## src/rtl/approx_add_pipe_pkg.sv

```systemverilog
// approx_add_pkg: approximation modes and the shared approximate-sum function
package approx_add_pkg;
  typedef enum logic [1:0] {EXACT, LOA, TRUNC, SETONE} approx_mode_e;
  function automatic logic [32:0] approx_sum(input logic [31:0] a, input logic [31:0] b,
                                             input approx_mode_e mode, input int k);
    logic [32:0] aa, bb, mask, top, lo, hi;
    logic c;
    aa = {1'b0, a};
    bb = {1'b0, b};
    mask = (33'd1 << k) - 33'd1;
    top = k == 0 ? '0 : 33'd1 << (k - 1);
    c = mode == LOA && |(aa & bb & top);
    lo = mode == LOA ? (aa | bb) & mask : mode == SETONE ? mask : '0;
    hi = ((aa >> k) + (bb >> k) + {32'd0, c}) << k;
    return mode == EXACT || k == 0 ? aa + bb : hi | lo;
  endfunction
endpackage

```

## src/rtl/approx_add_pipe_if.sv

```systemverilog
// approx_add_pipe_if: operand/result handshake and statistics bundle
interface approx_add_pipe_if #(parameter int WIDTH = 8, parameter int ACC_W = 32);
  logic             in_valid, in_ready;
  logic [WIDTH-1:0] in_a, in_b;
  logic [1:0]       in_mode;
  logic             out_valid, out_ready;
  logic [WIDTH:0]   out_sum, out_err;
  logic             stat_clr;
  logic [ACC_W-1:0] stat_samples, stat_err_cnt, stat_err_sum;
  logic [WIDTH:0]   stat_err_max;
  modport master (output in_valid, in_a, in_b, in_mode, out_ready, stat_clr,
                  input in_ready, out_valid, out_sum, out_err,
                  stat_samples, stat_err_cnt, stat_err_sum, stat_err_max);
  modport slave (input in_valid, in_a, in_b, in_mode, out_ready, stat_clr,
                 output in_ready, out_valid, out_sum, out_err,
                 stat_samples, stat_err_cnt, stat_err_sum, stat_err_max);
endinterface

```

## src/rtl/approx_err_stats.sv

```systemverilog
// approx_err_stats: saturating sample/error counters and worst-case error tracker
module approx_err_stats #(
  parameter int ACC_W = 32,
  parameter int EW = 9
) (
  input  logic             clk,
  input  logic             rst,
  input  logic             clr,
  input  logic             hs,
  input  logic [EW-1:0]    err,
  output logic [ACC_W-1:0] samples,
  output logic [ACC_W-1:0] err_cnt,
  output logic [ACC_W-1:0] err_sum,
  output logic [EW-1:0]    err_max
);
  localparam int SW = (ACC_W > EW ? ACC_W : EW) + 1;
  localparam logic [ACC_W-1:0] SAT = '1;
  logic [ACC_W-1:0] samples_q, samples_d, cnt_q, cnt_d, sum_q, sum_d;
  logic [EW-1:0] max_q, max_d;
  logic [SW-1:0] sum_w;
  always_comb begin
    sum_w = SW'(sum_q) + SW'(err);
    samples_d = clr ? '0 : hs && samples_q != SAT ? samples_q + ACC_W'(1) : samples_q;
    cnt_d = clr ? '0 : hs && err != '0 && cnt_q != SAT ? cnt_q + ACC_W'(1) : cnt_q;
    sum_d = clr ? '0 : !hs ? sum_q : sum_w > SW'(SAT) ? SAT : sum_w[ACC_W-1:0];
    max_d = clr ? '0 : hs && err > max_q ? err : max_q;
  end
  always_ff @(posedge clk) begin
    if (rst) begin
      samples_q <= '0;
      cnt_q <= '0;
      sum_q <= '0;
      max_q <= '0;
    end else begin
      samples_q <= samples_d;
      cnt_q <= cnt_d;
      sum_q <= sum_d;
      max_q <= max_d;
    end
  end
  assign samples = samples_q;
  assign err_cnt = cnt_q;
  assign err_sum = sum_q;
  assign err_max = max_q;
endmodule

```

## src/rtl/approx_add_pipe.sv

```systemverilog
// approx_add_pipe: elastic pipelined approximate adder with per-beat mode and error statistics
module approx_add_pipe
  import approx_add_pkg::*;
#(
  parameter int WIDTH = 8,
  parameter int APPROX_BITS = 4,
  parameter int STAGES = 2,
  parameter int ACC_W = 32
) (
  input logic clk,
  input logic rst,
  approx_add_pipe_if.slave io
);
  localparam int EW = WIDTH + 1;
  logic [STAGES-1:0] v_q, v_d, rdy;
  logic [EW-1:0] sum_q [STAGES];
  logic [EW-1:0] sum_d [STAGES];
  logic [EW-1:0] err_q [STAGES];
  logic [EW-1:0] err_d [STAGES];
  logic [EW-1:0] a_sum, x_sum, a_err;
  logic full;
  always_comb begin
    a_sum = EW'(approx_sum(32'(io.in_a), 32'(io.in_b), approx_mode_e'(io.in_mode), APPROX_BITS));
    x_sum = EW'(approx_sum(32'(io.in_a), 32'(io.in_b), EXACT, 0));
    a_err = a_sum >= x_sum ? a_sum - x_sum : x_sum - a_sum;
  end
  // a stage may load unless it and every stage after it are full and the output is stalled
  always_comb begin
    full = 1'b1;
    rdy = '0;
    for (int i = STAGES - 1; i >= 0; i--) begin
      full = full & v_q[i];
      rdy[i] = io.out_ready | ~full;
    end
  end
  always_comb begin
    v_d[0] = rdy[0] ? io.in_valid : v_q[0];
    sum_d[0] = rdy[0] ? a_sum : sum_q[0];
    err_d[0] = rdy[0] ? a_err : err_q[0];
    for (int i = 1; i < STAGES; i++) begin
      v_d[i] = rdy[i] ? v_q[i-1] : v_q[i];
      sum_d[i] = rdy[i] ? sum_q[i-1] : sum_q[i];
      err_d[i] = rdy[i] ? err_q[i-1] : err_q[i];
    end
  end
  always_ff @(posedge clk) begin
    if (rst) begin
      v_q <= '0;
      for (int i = 0; i < STAGES; i++) begin
        sum_q[i] <= '0;
        err_q[i] <= '0;
      end
    end else begin
      v_q <= v_d;
      sum_q <= sum_d;
      err_q <= err_d;
    end
  end
  assign io.in_ready = rdy[0];
  assign io.out_valid = v_q[STAGES-1];
  assign io.out_sum = sum_q[STAGES-1];
  assign io.out_err = err_q[STAGES-1];
  approx_err_stats #(.ACC_W(ACC_W), .EW(EW)) u_stats (
    .clk(clk),
    .rst(rst),
    .clr(io.stat_clr),
    .hs(io.out_valid & io.out_ready),
    .err(io.out_err),
    .samples(io.stat_samples),
    .err_cnt(io.stat_err_cnt),
    .err_sum(io.stat_err_sum),
    .err_max(io.stat_err_max)
  );
endmodule

```

## src/flat_wrapper.sv

```systemverilog
// flat-port wrapper written by rule: the top's interface ports become plain ports
module approx_add_pipe_flat import approx_add_pkg::*;
#(
  parameter int WIDTH = 8,
  parameter int APPROX_BITS = 4,
  parameter int STAGES = 2,
  parameter int ACC_W = 32
)
  (clk, rst, io_in_valid, io_in_a, io_in_b, io_in_mode, io_out_ready, io_stat_clr, io_in_ready, io_out_valid, io_out_sum, io_out_err, io_stat_samples, io_stat_err_cnt, io_stat_err_sum, io_stat_err_max);
  approx_add_pipe_if #(.WIDTH(WIDTH), .ACC_W(ACC_W)) io_i ();
  input logic clk;
  input logic rst;
  input wire logic [$bits(io_i.in_valid)-1:0] io_in_valid;
  input wire logic [$bits(io_i.in_a)-1:0] io_in_a;
  input wire logic [$bits(io_i.in_b)-1:0] io_in_b;
  input wire logic [$bits(io_i.in_mode)-1:0] io_in_mode;
  input wire logic [$bits(io_i.out_ready)-1:0] io_out_ready;
  input wire logic [$bits(io_i.stat_clr)-1:0] io_stat_clr;
  output wire logic [$bits(io_i.in_ready)-1:0] io_in_ready;
  output wire logic [$bits(io_i.out_valid)-1:0] io_out_valid;
  output wire logic [$bits(io_i.out_sum)-1:0] io_out_sum;
  output wire logic [$bits(io_i.out_err)-1:0] io_out_err;
  output wire logic [$bits(io_i.stat_samples)-1:0] io_stat_samples;
  output wire logic [$bits(io_i.stat_err_cnt)-1:0] io_stat_err_cnt;
  output wire logic [$bits(io_i.stat_err_sum)-1:0] io_stat_err_sum;
  output wire logic [$bits(io_i.stat_err_max)-1:0] io_stat_err_max;
  assign io_i.in_valid = io_in_valid;
  assign io_i.in_a = io_in_a;
  assign io_i.in_b = io_in_b;
  assign io_i.in_mode = io_in_mode;
  assign io_i.out_ready = io_out_ready;
  assign io_i.stat_clr = io_stat_clr;
  assign io_in_ready = io_i.in_ready;
  assign io_out_valid = io_i.out_valid;
  assign io_out_sum = io_i.out_sum;
  assign io_out_err = io_i.out_err;
  assign io_stat_samples = io_i.stat_samples;
  assign io_stat_err_cnt = io_i.stat_err_cnt;
  assign io_stat_err_sum = io_i.stat_err_sum;
  assign io_stat_err_max = io_i.stat_err_max;
  approx_add_pipe #(.WIDTH(WIDTH), .APPROX_BITS(APPROX_BITS), .STAGES(STAGES), .ACC_W(ACC_W)) u_core (.clk(clk), .rst(rst), .io(io_i));
endmodule
```

## config.mk

```make
export PLATFORM = ihp-sg13g2
export DESIGN_NAME = approx_add_pipe_flat
export DESIGN_NICKNAME = d
export VERILOG_FILES = /design/src/rtl/approx_add_pipe_pkg.sv /design/src/rtl/approx_add_pipe_if.sv /design/src/rtl/approx_err_stats.sv /design/src/rtl/approx_add_pipe.sv /design/src/flat_wrapper.sv
export SDC_FILE = /design/constraint.sdc
export NUM_CORES = 1
export LEC_CHECK = 0
export BUFFER_PORTS_ARGS = -buffer_cell sg13g2_buf_2
export CAP_MARGIN = 20
export CORE_ASPECT_RATIO = 1.1
export CORE_MARGIN = 35
export CORE_UTILIZATION = 35
export CTS_BUF_LIST = sg13g2_buf_8
export DETAILED_ROUTE_END_ITERATION = 6
export GPL_TIMING_DRIVEN = 1
export SLEW_MARGIN = 20
export SYNTH_ARGS = -nofsm -noshare
export SYNTH_HDL_FRONTEND = slang
export SYNTH_SLANG_ARGS = --single-unit
```

## constraint.sdc

```tcl
create_clock -name clk -period 4.2 [get_ports clk]
set_input_delay 0.84 -clock clk [delete_from_list [all_inputs] [get_ports clk]]
set_output_delay 0.84 -clock clk [all_outputs]
set_load 0.02 [all_outputs]
```

==> Word-level counts from Yosys, hierarchy flattened <==
Cells that the tools add are included.
{ "op_classes": {"eq_ne": 4, "reduce_logical": 8, "n_addsub": 8, "n_lt_le_gt_ge": 3, "mux": 5, "bitwise": 9} }
{ "ops": {"columns": ["cell", "count"], "rows": [
  ["32-bit by 1-bit adder with 32-bit output (second input constant)", 2],
  ["32-bit inequality test (second input constant)", 2],
  ["32-bit by 9-bit adder with 33-bit output", 1],
  ["33-bit by 32-bit > comparator with 1-bit output (second input constant)", 1],
  ["32-bit two-way mux", 1],
  ["9-bit two-way mux", 3],
  ["9-bit subtractor", 2],
  ["8-bit by 8-bit adder with 9-bit output", 1],
  ["9-bit >= comparator", 1],
  ["9-bit > comparator", 1],
  ["9-bit OR", 1],
  ["9-bit nonzero test", 1],
  ["4-bit by 4-bit adder with 5-bit output", 1],
  ["5-bit by 1-bit adder with 5-bit output", 1],
  ["1-bit logical AND", 5],
  ["4-bit bitwise AND", 1],
  ["4-bit two-way mux", 1],
  ["4-bit OR", 1],
  ["1-bit bitwise AND", 2],
  ["2-bit by 1-bit == test with 1-bit output (second input constant)", 1],
  ["2-bit == test (second input constant)", 1],
  ["2-bit logical NOT", 1],
  ["1-bit inverter", 2],
  ["1-bit OR", 2],
  ["2-bit OR reduction", 1]
]} }
{ "totals": {"input_bits": 23, "reg_bits": 143, "out_inout_bits": 125, "elab_cells": 47} }

==> Logic depth before layout (Yosys ltp) <==
Gate-level depths: netlist of the first run.
{ "depth": {"word_depth": 7, "ltp_mapped": 12} }

==> By module <==
From an unflattened synthesis of the first run, not the netlist that was laid out.
{ "unflattened": {"hier_cells": 954, "area_unflattened_um2": 14594.7} }
{ "by_module_without_submodules": {"columns": ["module", "seq_area_each_um2", "cells_each", "instances", "area_each_um2"], "rows": [
  ["approx_err_stats", 5143.8, 618, 1, 10313.0],
  ["approx_add_pipe", 1469.7, 336, 1, 4281.7]
]} }

==> Worst setup path before layout of the first run <==
Ideal clock, no wire load.
{ "synth_timing": {"kind": "input to output", "from": "input port io_out_ready", "to": "output port io_in_ready", "setup_slack_ns": 1.896, "t_arrival_ns": 1.464, "path_stages": 5, "n_path_buf": 2, "required_ns": 3.360, "cell_sequence": "nand2b_1 > buf_1 > nor2_1 > inv_1 > buf_1"} }
{ "synth_between": {"elab_chain_len": 1} }
{ "synth_rtl": {"columns": ["item", "line_no", "source"], "rows": [
  ["from (decl)", "flat_wrapper.sv:17", "input wire logic [$bits(io_i.out_ready)-1:0] io_out_ready;"],
  ["1-bit OR", "approx_add_pipe.sv:33", "rdy[i] = io.out_ready | ~full;"],
  ["to (decl)", "flat_wrapper.sv:19", "output wire logic [$bits(io_i.in_ready)-1:0] io_in_ready;"]
]} }
No other way between the ends.

==> Worst setup path in the final report of the first run <==
Ends and elaborated chain as after synthesis.

==> flow_metrics.tcl, run 1 <==
set metrics [dict create \
    place.gp.congestion 0.548 \
    relSlewSlack_pct 81.1 \
    worst_setup_path_start_kind "input port" \
    route.detailed.drc 0 \
    syn_area_sq_mm 0.0136 \
    worstPathRequired_ps 3360 \
    via_per_inst 5.43 \
    track_usage_pct 5.35 \
    die_x_um 258 \
    ys_ff_latch 131 \
    cap_violations 0 \
    clock_skew_ps 7.53 \
    clock.fmax_mhz 421 \
    clk_pin_slew_ps 20 \
    synth_ff_type "dfrbpq_1" \
    placementRows 53 \
    route.metal3.wl_mm 13.3 \
    postCtsSetupRepairBufs 0 \
    post_drt_wl_per_cell_um 24.8 \
    rsz0062_at_grt "no" \
    path_class "in -> out" \
    grt_pass1_vias 6475 \
    die_area_sq_mm 0.0715 \
    drive_above_1_share_pct 16.8 \
    cts_max_level 5 \
    finalSetupViolCount 0 \
    num_vias 6374 \
    clock_latency_ps 300 \
    finalMaxSlewViolations 0 \
    start_util_pct 36.2 \
    finalCritPeriodShare_pct 56.5 \
    hold_violations 0 \
    nets 1196 \
    portBuffers 139 \
    yosys.cell_types.count 37 \
    syn_avg_cell_area_sq_um 15.4 \
    ys_seq_area_share_pct 47.1 \
    hold_buffers 0 \
    grt_max_degree 17 \
    cts_resized 0 \
    cts_tree "built" \
    status "finished with violations" \
    die-height_um 277 \
    grt_pass1_wl_mm 43.9 \
    synthCells 887 \
    ys_warn_count 1 \
    area_growth_pct 21.9 \
    num-fill-cells 2333 \
    io_pins 148 \
    tap_cells 0 \
    worst_slew_pin_slew_ps 474 \
    drt-metal2-wl_mm 15.5 \
    ir_worst_vdd_uv 2670 \
    hold_class "reg -> reg" \
    routed_wirelength_mm 29.2 \
    drv_fanout 1 \
    crit_arrival_ps 1530 \
    period_minus_slack_ps 2370 \
    violations "fanout limit" \
    drt_iter0_drc 310 \
    num_antenna_cells 0 \
    leakage_nw 1380 \
    hpwl_mm 23.4 \
    clock-sinks 131 \
    cp_max_fo 6 \
    finalSetupTns_ps 0 \
    grt_antenna_before_repair 0 \
    antenna_left 0 \
    finalPower_mw 3.15 \
    route.metal4.wl_um 363 \
    core_area_sq_mm 0.0376 \
    cts_buffers 49 \
    gr-total-overflow 0 \
    end_kind "primary output" \
    cts_root_buf "buf_8" \
    dr.pass1.iters 4 \
    clock_path_buffers 3 \
    powerDensity_mw_per_mm2 190 \
]
## critical path, cell delays in order
cell and delay, ps:
buf_2 70, nand2b_1 110, nor2_1 200, inv_1 170, buf_2 140
## metrics by stage
step	cells	setup WS, ps	cell area [sq um]	hold WS [ps]	utilization (%)
global placement	1122	1750	15400	281	41.0
detailed placement	1122	1690	15400	289	41.0
floorplan	1024	1900	14600	271	-
global route	1174	1730	16600	303	44.1
CTS	1174	1820	16600	294	44.1
finish	1174	1830	16600	292	44.1
## synthesized netlist by cell type, types with 19 or more instances
library cell	instances	area share (%)
and2_1	36	2.4
inv_1	38	1.5
nand4_1	19	1.5
a21oi_1	63	4.2
dfrbpq_1	131	47
nand2_1	80	4.3
o21ai_1	50	3.3
buf_1	60	3.2
xor2_1	39	4.2
nor2_1	126	6.7
nor3_1	35	2.3
nand3_1	34	2.3
xnor2_1	47	5.0
## cell usage in the layout, fill, tap and decap left out, types with 8 or more instances in the layout
| master | count |
|---|---|
| nand2_1 | 80 |
| nor2b_1 | 16 |
| a221oi_1 | 14 |
| and3_1 | 9 |
| a21o_1 | 8 |
| nand3_1 | 34 |
| and2_1 | 36 |
| buf_2 | 139 |
| nor3_1 | 35 |
| inv_1 | 41 |
| o21ai_1 | 50 |
| tiehi | 131 |
| a21oi_1 | 63 |
| xnor2_1 | 47 |
| dfrbpq_1 | 131 |
| xor2_1 | 39 |
| tielo | 8 |
| nand4_1 | 19 |
| buf_1 | 40 |
| nor2_1 | 126 |
| buf_8 | 49 |
| nand2b_1 | 11 |
## power by group
part / internal [mW] / switching [mW]
logic: 0.0524 / 0.0987
clock network: 0.853 / 0.416
registers: 1.72 / 0.00980
total: 2.62 / 0.524
## cell type report
class | count | area, sq um | share of cell area (%)
Inverter | 38 | 207 | 1.25
Multi-Input combinational cell | 635 | 6240 | 37.6
Tie cell | 139 | 1010 | 6.08
Clock inverter | 3 | 16.3 | 0.0984
Clock buffer | 49 | 1160 | 6.96
Timing Repair Buffer | 179 | 1550 | 9.35
Sequential cell | 131 | 6420 | 38.7
## logic make-up (layout without fill, tap and decap cells)
family / Yosys count / in the layout / share of synthesized area [%]
flops: 131 / 131 / 47.1
other cells: 2 / 139 / 0.107
compound gates: 142 / 142 / 10.3
mux: 7 / 7 / 0.933
xor+xnor: 86 / 86 / 9.17
simple gates: 400 / 400 / 25.4
buf+inv: 119 / 269 / 6.96
## registers in the layout, indices dropped and copies added, names as in the netlist
| register | cells |
|---|---|
| u_core.err_q | 5 |
| u_core.u_stats.err_sum | 32 |
| u_core.v_q | 2 |
| u_core.u_stats.err_cnt | 32 |
| u_core.u_stats.err_max | 5 |
| u_core.sum_q | 9 |
| u_core.io.out_err | 5 |
| u_core.u_stats.samples | 32 |
| u_core.io.out_sum | 9 |
## final timing paths
| path | slack [ps] | from | depth (start not counted) | to |
|---|---|---|---|---|
| worst max register to register | 2200 | u_core.u_stats.err_sum[17]$_SDFFE_PP0P_ | 9 | u_core.u_stats.err_sum[1]$_SDFFE_PP0P_ |
| worst min register to register | 290 | u_core.sum_q[13]$_SDFFE_PP0P_ | 2 | u_core.sum_q[13]$_SDFFE_PP0P_ |
| worst max-delay path | 1830 | io_out_ready | 5 | io_in_ready |
| worst min-delay path | 290 | u_core.sum_q[13]$_SDFFE_PP0P_ | 2 | u_core.sum_q[13]$_SDFFE_PP0P_ |
## per-layer routing
metal   GRT usage [%]  part of all wire, %  up-vias
Metal1              -                    -     3474
Metal2           12.9                   53     2816
Metal3           8.83                   46       84
Metal4              0                  1.2        0
Metal5              0                    0        -
Power figures use the tool's default switching activity.
==> inputs of run 2 (changes only) <==
==> constraint.sdc (replaced) <==
create_clock -name clk -period 2.41 [get_ports clk]
set_input_delay 0.482 -clock clk [delete_from_list [all_inputs] [get_ports clk]]
set_output_delay 0.482 -clock clk [all_outputs]
set_load 0.02 [all_outputs]
==> flow_metrics.tcl, run 2 (synthesis results as in run 1) <==
set metrics [dict create \
    rsz0062_at_grt "no" \
    grt_antenna_before_repair 0 \
    hold_class "reg -> reg" \
    r2r_cells 9 \
    finalSetupTns_ps 0 \
    finalCritPeriodShare_pct 81.5 \
    worst_setup_path_start_kind "flip-flop" \
    crit_arrival_ps 2120 \
    drive_above_1_share_pct 16.7 \
    tap_cells 0 \
    grt_pass1_vias 6377 \
    post_drt_wl_per_cell_um 25.1 \
    clock_skew_ps 5.08 \
    cts_root_buf "buf_8" \
    routed_wirelength_mm 29.6 \
    slowest_stage "nor3_1" \
    seq_area_sq_mm 0.00642 \
    hold_buffers 0 \
    status "finished with violations" \
    area_growth_pct 22.2 \
    postCtsSetupRepairBufs 0 \
    num_antenna_cells 0 \
    path_class "reg -> reg" \
    route.metal4.wl_um 575 \
    ir_worst_vdd_uv 4720 \
    crit_cells 9 \
    end_kind "flip-flop" \
    leakage_nw 1380 \
    cts_max_level 5 \
    cts_resized 0 \
    drt_iter0_drc 270 \
    num-fill-cells 2336 \
    pwr-share-seq_pct 54.9 \
    clock_path_buffers 3 \
    route.metal3.wl_mm 13.3 \
    core_area_sq_mm 0.0376 \
    finalSetupViolCount 0 \
    final_common_cell "buf_2" \
    grt_max_degree 17 \
    p_sw_share_pct 16.6 \
    grt_pass1_wl_mm 44.3 \
    clk_pin_slew_ps 30 \
    period_minus_slack_ps 1960 \
    crit_buf_inv 1 \
    portBuffers 139 \
    num_vias 6327 \
    io_pins 148 \
    relSlewSlack_pct 86.0 \
    die_area_sq_mm 0.0715 \
    die-height_um 277 \
    clockPowerShare_pct 40.3 \
    worst_slew_pin_slew_ps 350 \
    slowest_delay_ps 330 \
    violations "fanout limit" \
    fin_cells 1180 \
    placementRows 53 \
    track_usage_pct 5.40 \
    place.gp.congestion 0.547 \
    die_x_um 258 \
    dr.pass1.iters 4 \
    crit_chain "and3_1 > and2_1 > and2_1 > and2_1 > nand4_1 > nor3_1 > buf_1 > o21ai_1 > a221oi_1" \
    cts_tree "built" \
    p_switching_uw 909 \
    min_path_cells 2 \
    worst_hold_slack_ps 291 \
    drv_fanout 1 \
    path_delay_family "simple AND/OR/NAND/NOR gates" \
    gr-total-overflow 0 \
    combinationalPowerShare_pct 4.8 \
    hpwl_mm 23.7 \
    multiInputGateArea_sq_mm 0.00624 \
    powerDensity_mw_per_mm2 330 \
    placed_cells 1128 \
    route.detailed.drc 0 \
    final_util_pct 44.3 \
    via_per_inst 5.36 \
    finalMaxSlewViolations 0 \
    cts_buffers 49 \
    cpMostUsedCell "and2_1" \
    hold_violations 0 \
    layout_common_cells "buf_2 (139), dfrbpq_1 (131), tiehi (131)" \
    nets 1202 \
    cap_violations 0 \
    cp_max_fo 6 \
    start_util_pct 36.2 \
    clock.fmax_mhz 509 \
    clock-sinks 131 \
    drt-metal2-wl_mm 15.7 \
    antenna_left 0 \
    worstPathRequired_ps 2560 \
    clock_latency_ps 300 \
    p_int_mw 4.57 \
]
==> run 2: power groups by stage <==
stage	clock, mW	combinational, mW	sequential, mW
2_1_floorplan	0	0.211	3.03
3_3_place_gp	0	0.261	3.03
3_5_place_dp	0	0.263	3.04
4_1_cts	2.25	0.264	3.01
5_1_grt	2.35	0.301	3.01
6_report	2.21	0.265	3.01
==> run 2: cell type report <==
cell class              instances  area share, %
repair buffers                185           9.59
clock inverters                 3         0.0981
flip-flops and latches        131           38.6
tie cells                     139           6.06
clock buffers                  49           6.95
multi-input cells             635           37.5
inverters                      38           1.24
==> run 2: stage by stage <==
step	power [mW]	cell area (sq um)	worst slack [ps]
after floorplan	3.24	14600	535
after global placement	3.30	15500	345
after detailed placement	3.30	15500	285
after CTS	5.52	16600	486
after global routing	5.67	16600	336
final	5.49	16600	445
==> run 2: final timing paths <==
kind,start,endpoint,slack (ps)
worst max-delay path,u_core.u_stats.err_sum[17]$_SDFFE_PP0P_,u_core.u_stats.err_sum[3]$_SDFFE_PP0P_,450
worst min-delay path,u_core.u_stats.err_sum[20]$_SDFFE_PP0P_,u_core.u_stats.err_sum[20]$_SDFFE_PP0P_,290
worst max register to register,u_core.u_stats.err_sum[17]$_SDFFE_PP0P_,u_core.u_stats.err_sum[3]$_SDFFE_PP0P_,450
worst min register to register,u_core.u_stats.err_sum[20]$_SDFFE_PP0P_,u_core.u_stats.err_sum[20]$_SDFFE_PP0P_,290
==> run 2: metal layers <==
layer,track usage [%],vias up,part of all wire (%)
Metal2,13.3,2743,53
Metal5,0,-,0
Metal3,8.74,86,45
Metal4,0,0,1.9
Metal1,-,3498,-
==> run 2: worst register-to-register path, stage by stage, from the launching register on <==
cell and delay [ps]:
dfrbpq_1 220, and3_1 170, and2_1 120, and2_1 150
and2_1 180, nand4_1 180, nor3_1 330, buf_1 220
o21ai_1 90, a221oi_1 160
==> inputs of run 3 (changes only) <==
==> constraint.sdc (replaced) <==
create_clock -name clk -period 1.85 [get_ports clk]
set_input_delay 0.37 -clock clk [delete_from_list [all_inputs] [get_ports clk]]
set_output_delay 0.37 -clock clk [all_outputs]
set_load 0.02 [all_outputs]
==> flow_metrics.tcl, run 3 (synthesis results as in run 1) <==
set metrics [dict create \
    end_kind "flip-flop" \
    grt_max_degree 17 \
    hpwl_mm 24.3 \
    layout_common_cells "buf_2 (145), dfrbpq_1 (131), tiehi (131)" \
    finalMaxSlewViolations 0 \
    grt_pass1_wl_mm 45.6 \
    hold_class "in -> reg" \
    num_antenna_cells 0 \
    clock_path_buffers 3 \
    violations "fanout limit" \
    final_common_cell "buf_2" \
    grt_pass1_vias 6590 \
    cts_tree "built" \
    r2r_cells 9 \
    track_usage_pct 5.56 \
    finalSetupTns_ps 0 \
    portBuffers 139 \
    die-height_um 277 \
    finalCritPeriodShare_pct 93.5 \
    die_x_um 258 \
    hold_violations 0 \
    worst_slew_pin_slew_ps 382 \
    worstPathRequired_ps 1990 \
    place.gp.congestion 0.546 \
    via_per_inst 5.36 \
    worst_hold_slack_ps 266 \
    post_drt_wl_per_cell_um 25.0 \
    path_class "reg -> reg" \
    dr.pass1.iters 4 \
    leakage_nw 1360 \
    die_area_sq_mm 0.0715 \
    routed_wirelength_mm 30.2 \
    rrSetupSlack_ps 120 \
    r2r-start "u_core.u_stats.err_sum[16]$_SDFFE_PP0P_" \
    startpoint "u_core.u_stats.err_sum[16]$_SDFFE_PP0P_" \
    tap_cells 0 \
    drv_fanout 1 \
    powerDensity_mw_per_mm2 424 \
    clock_latency_ps 310 \
    start_util_pct 36.2 \
    worst_setup_path_start_kind "flip-flop" \
    relSlewSlack_pct 84.8 \
    finalSetupViolCount 0 \
    clock_skew_ps 12.6 \
    status "finished with violations" \
    nets 1233 \
    grt_antenna_before_repair 0 \
    crit_arrival_ps 1870 \
    cts_max_level 5 \
    cap_violations 0 \
    endpoint "u_core.u_stats.err_sum[1]$_SDFFE_PP0P_" \
    placementRows 53 \
    period_minus_slack_ps 1730 \
    cp_max_fo 7 \
    drive_above_1_share_pct 16.9 \
    core_area_sq_mm 0.0376 \
    clock.fmax_mhz 578 \
    ir_worst_vdd_uv 9870 \
    r2r-end "u_core.u_stats.err_sum[1]$_SDFFE_PP0P_" \
    clk_pin_slew_ps 30 \
    io_pins 148 \
    cts_root_buf "buf_8" \
    area_growth_pct 24.0 \
    antenna_left 0 \
    route.detailed.drc 0 \
    cts_buffers 49 \
    clock-sinks 131 \
    drt_iter0_drc 292 \
    gr-total-overflow 0 \
    num_vias 6492 \
]
run 3: cell types whose count changed in the layout (fill, tap and decap cells not counted):
| cell | previous run | this run |
|---|---|---|
| buf_1 | 46 | 69 |
| buf_4 | 0 | 2 |
| buf_2 | 139 | 145 |
run 3: worst min path at each step:
stage / startpoint / to / slack (ps) / cells past startpoint
finish: io_in_valid / u_core.v_q[0]$_SDFFE_PP0P_ / 270 / 3
floorplan: u_core.io.out_sum[2]$_SDFFE_PP0P_ / u_core.io.out_sum[2]$_SDFFE_PP0P_ / 270 / 2
global placement: u_core.sum_q[11]$_SDFFE_PP0P_ / u_core.sum_q[11]$_SDFFE_PP0P_ / 290 / 2
global route: io_in_valid / u_core.v_q[0]$_SDFFE_PP0P_ / 240 / 3
detailed placement: u_core.io.out_sum[0]$_SDFFE_PP0P_ / u_core.io.out_sum[0]$_SDFFE_PP0P_ / 290 / 2
CTS: io_in_valid / u_core.v_q[0]$_SDFFE_PP0P_ / 240 / 3
run 3: power by group:
part / internal, mW / switching, mW
sequential: 3.90 / 0.0213
clock: 1.94 / 0.939
combinational: 0.128 / 0.232
run 3: layout make-up:
class / count / area [sq um]
Multi-Input combinational cell: 635 / 6240
Tie cell: 139 / 1010
Clock inverter: 3 / 16.3
Inverter: 38 / 207
Sequential cell: 131 / 6420
Fill cell: 2335 / 20700
Timing Repair Buffer: 216 / 1850
Clock buffer: 49 / 1160
run 3: worst max-delay path: stages (launching register included):
cell	delay (ps)
dfrbpq_1	220
and3_1	160
and2_1	130
and2_1	100
and2_1	150
nand4_1	160
nor3_1	150
buf_2	170
nor2_1	120
a221oi_1	210
run 3: repair_timing:
| action | CTS | global route |
|---|---|---|
| endpoints found under the setup margin | 0 | 12 |
| setup buffers | 0 | 3 |
| resized for setup | 0 | 5 |
| hold buffers | 0 | 0 |
run 3: per-stage QoR:
stage / setup slack (ps) / total power, mW / area [sq um] / utilization (%) / std cells
after floorplan: 86.9 / 4.22 / 14600 / - / 1024
after global placement: 51.2 / 4.30 / 15700 / 41.7 / 1156
after detailed placement: 14.8 / 4.31 / 15700 / 41.7 / 1156
after CTS: 0.337 / 7.22 / 16900 / 44.8 / 1208
after global routing: -5.62 / 7.41 / 16900 / 44.9 / 1211
final: 120 / 7.16 / 16900 / 44.9 / 1211
run 3: metal layers:
| metal | vias up | wire, um | global-route usage, % | share of wire [%] |
|---|---|---|---|---|
| Metal1 | 3548 | - | - | - |
| Metal2 | 2834 | 16200 | 13.8 | 54 |
| Metal3 | 110 | 13400 | 8.88 | 44 |
| Metal4 | 0 | 628 | 0 | 2.1 |
| Metal5 | - | 0 | 0 | 0 |
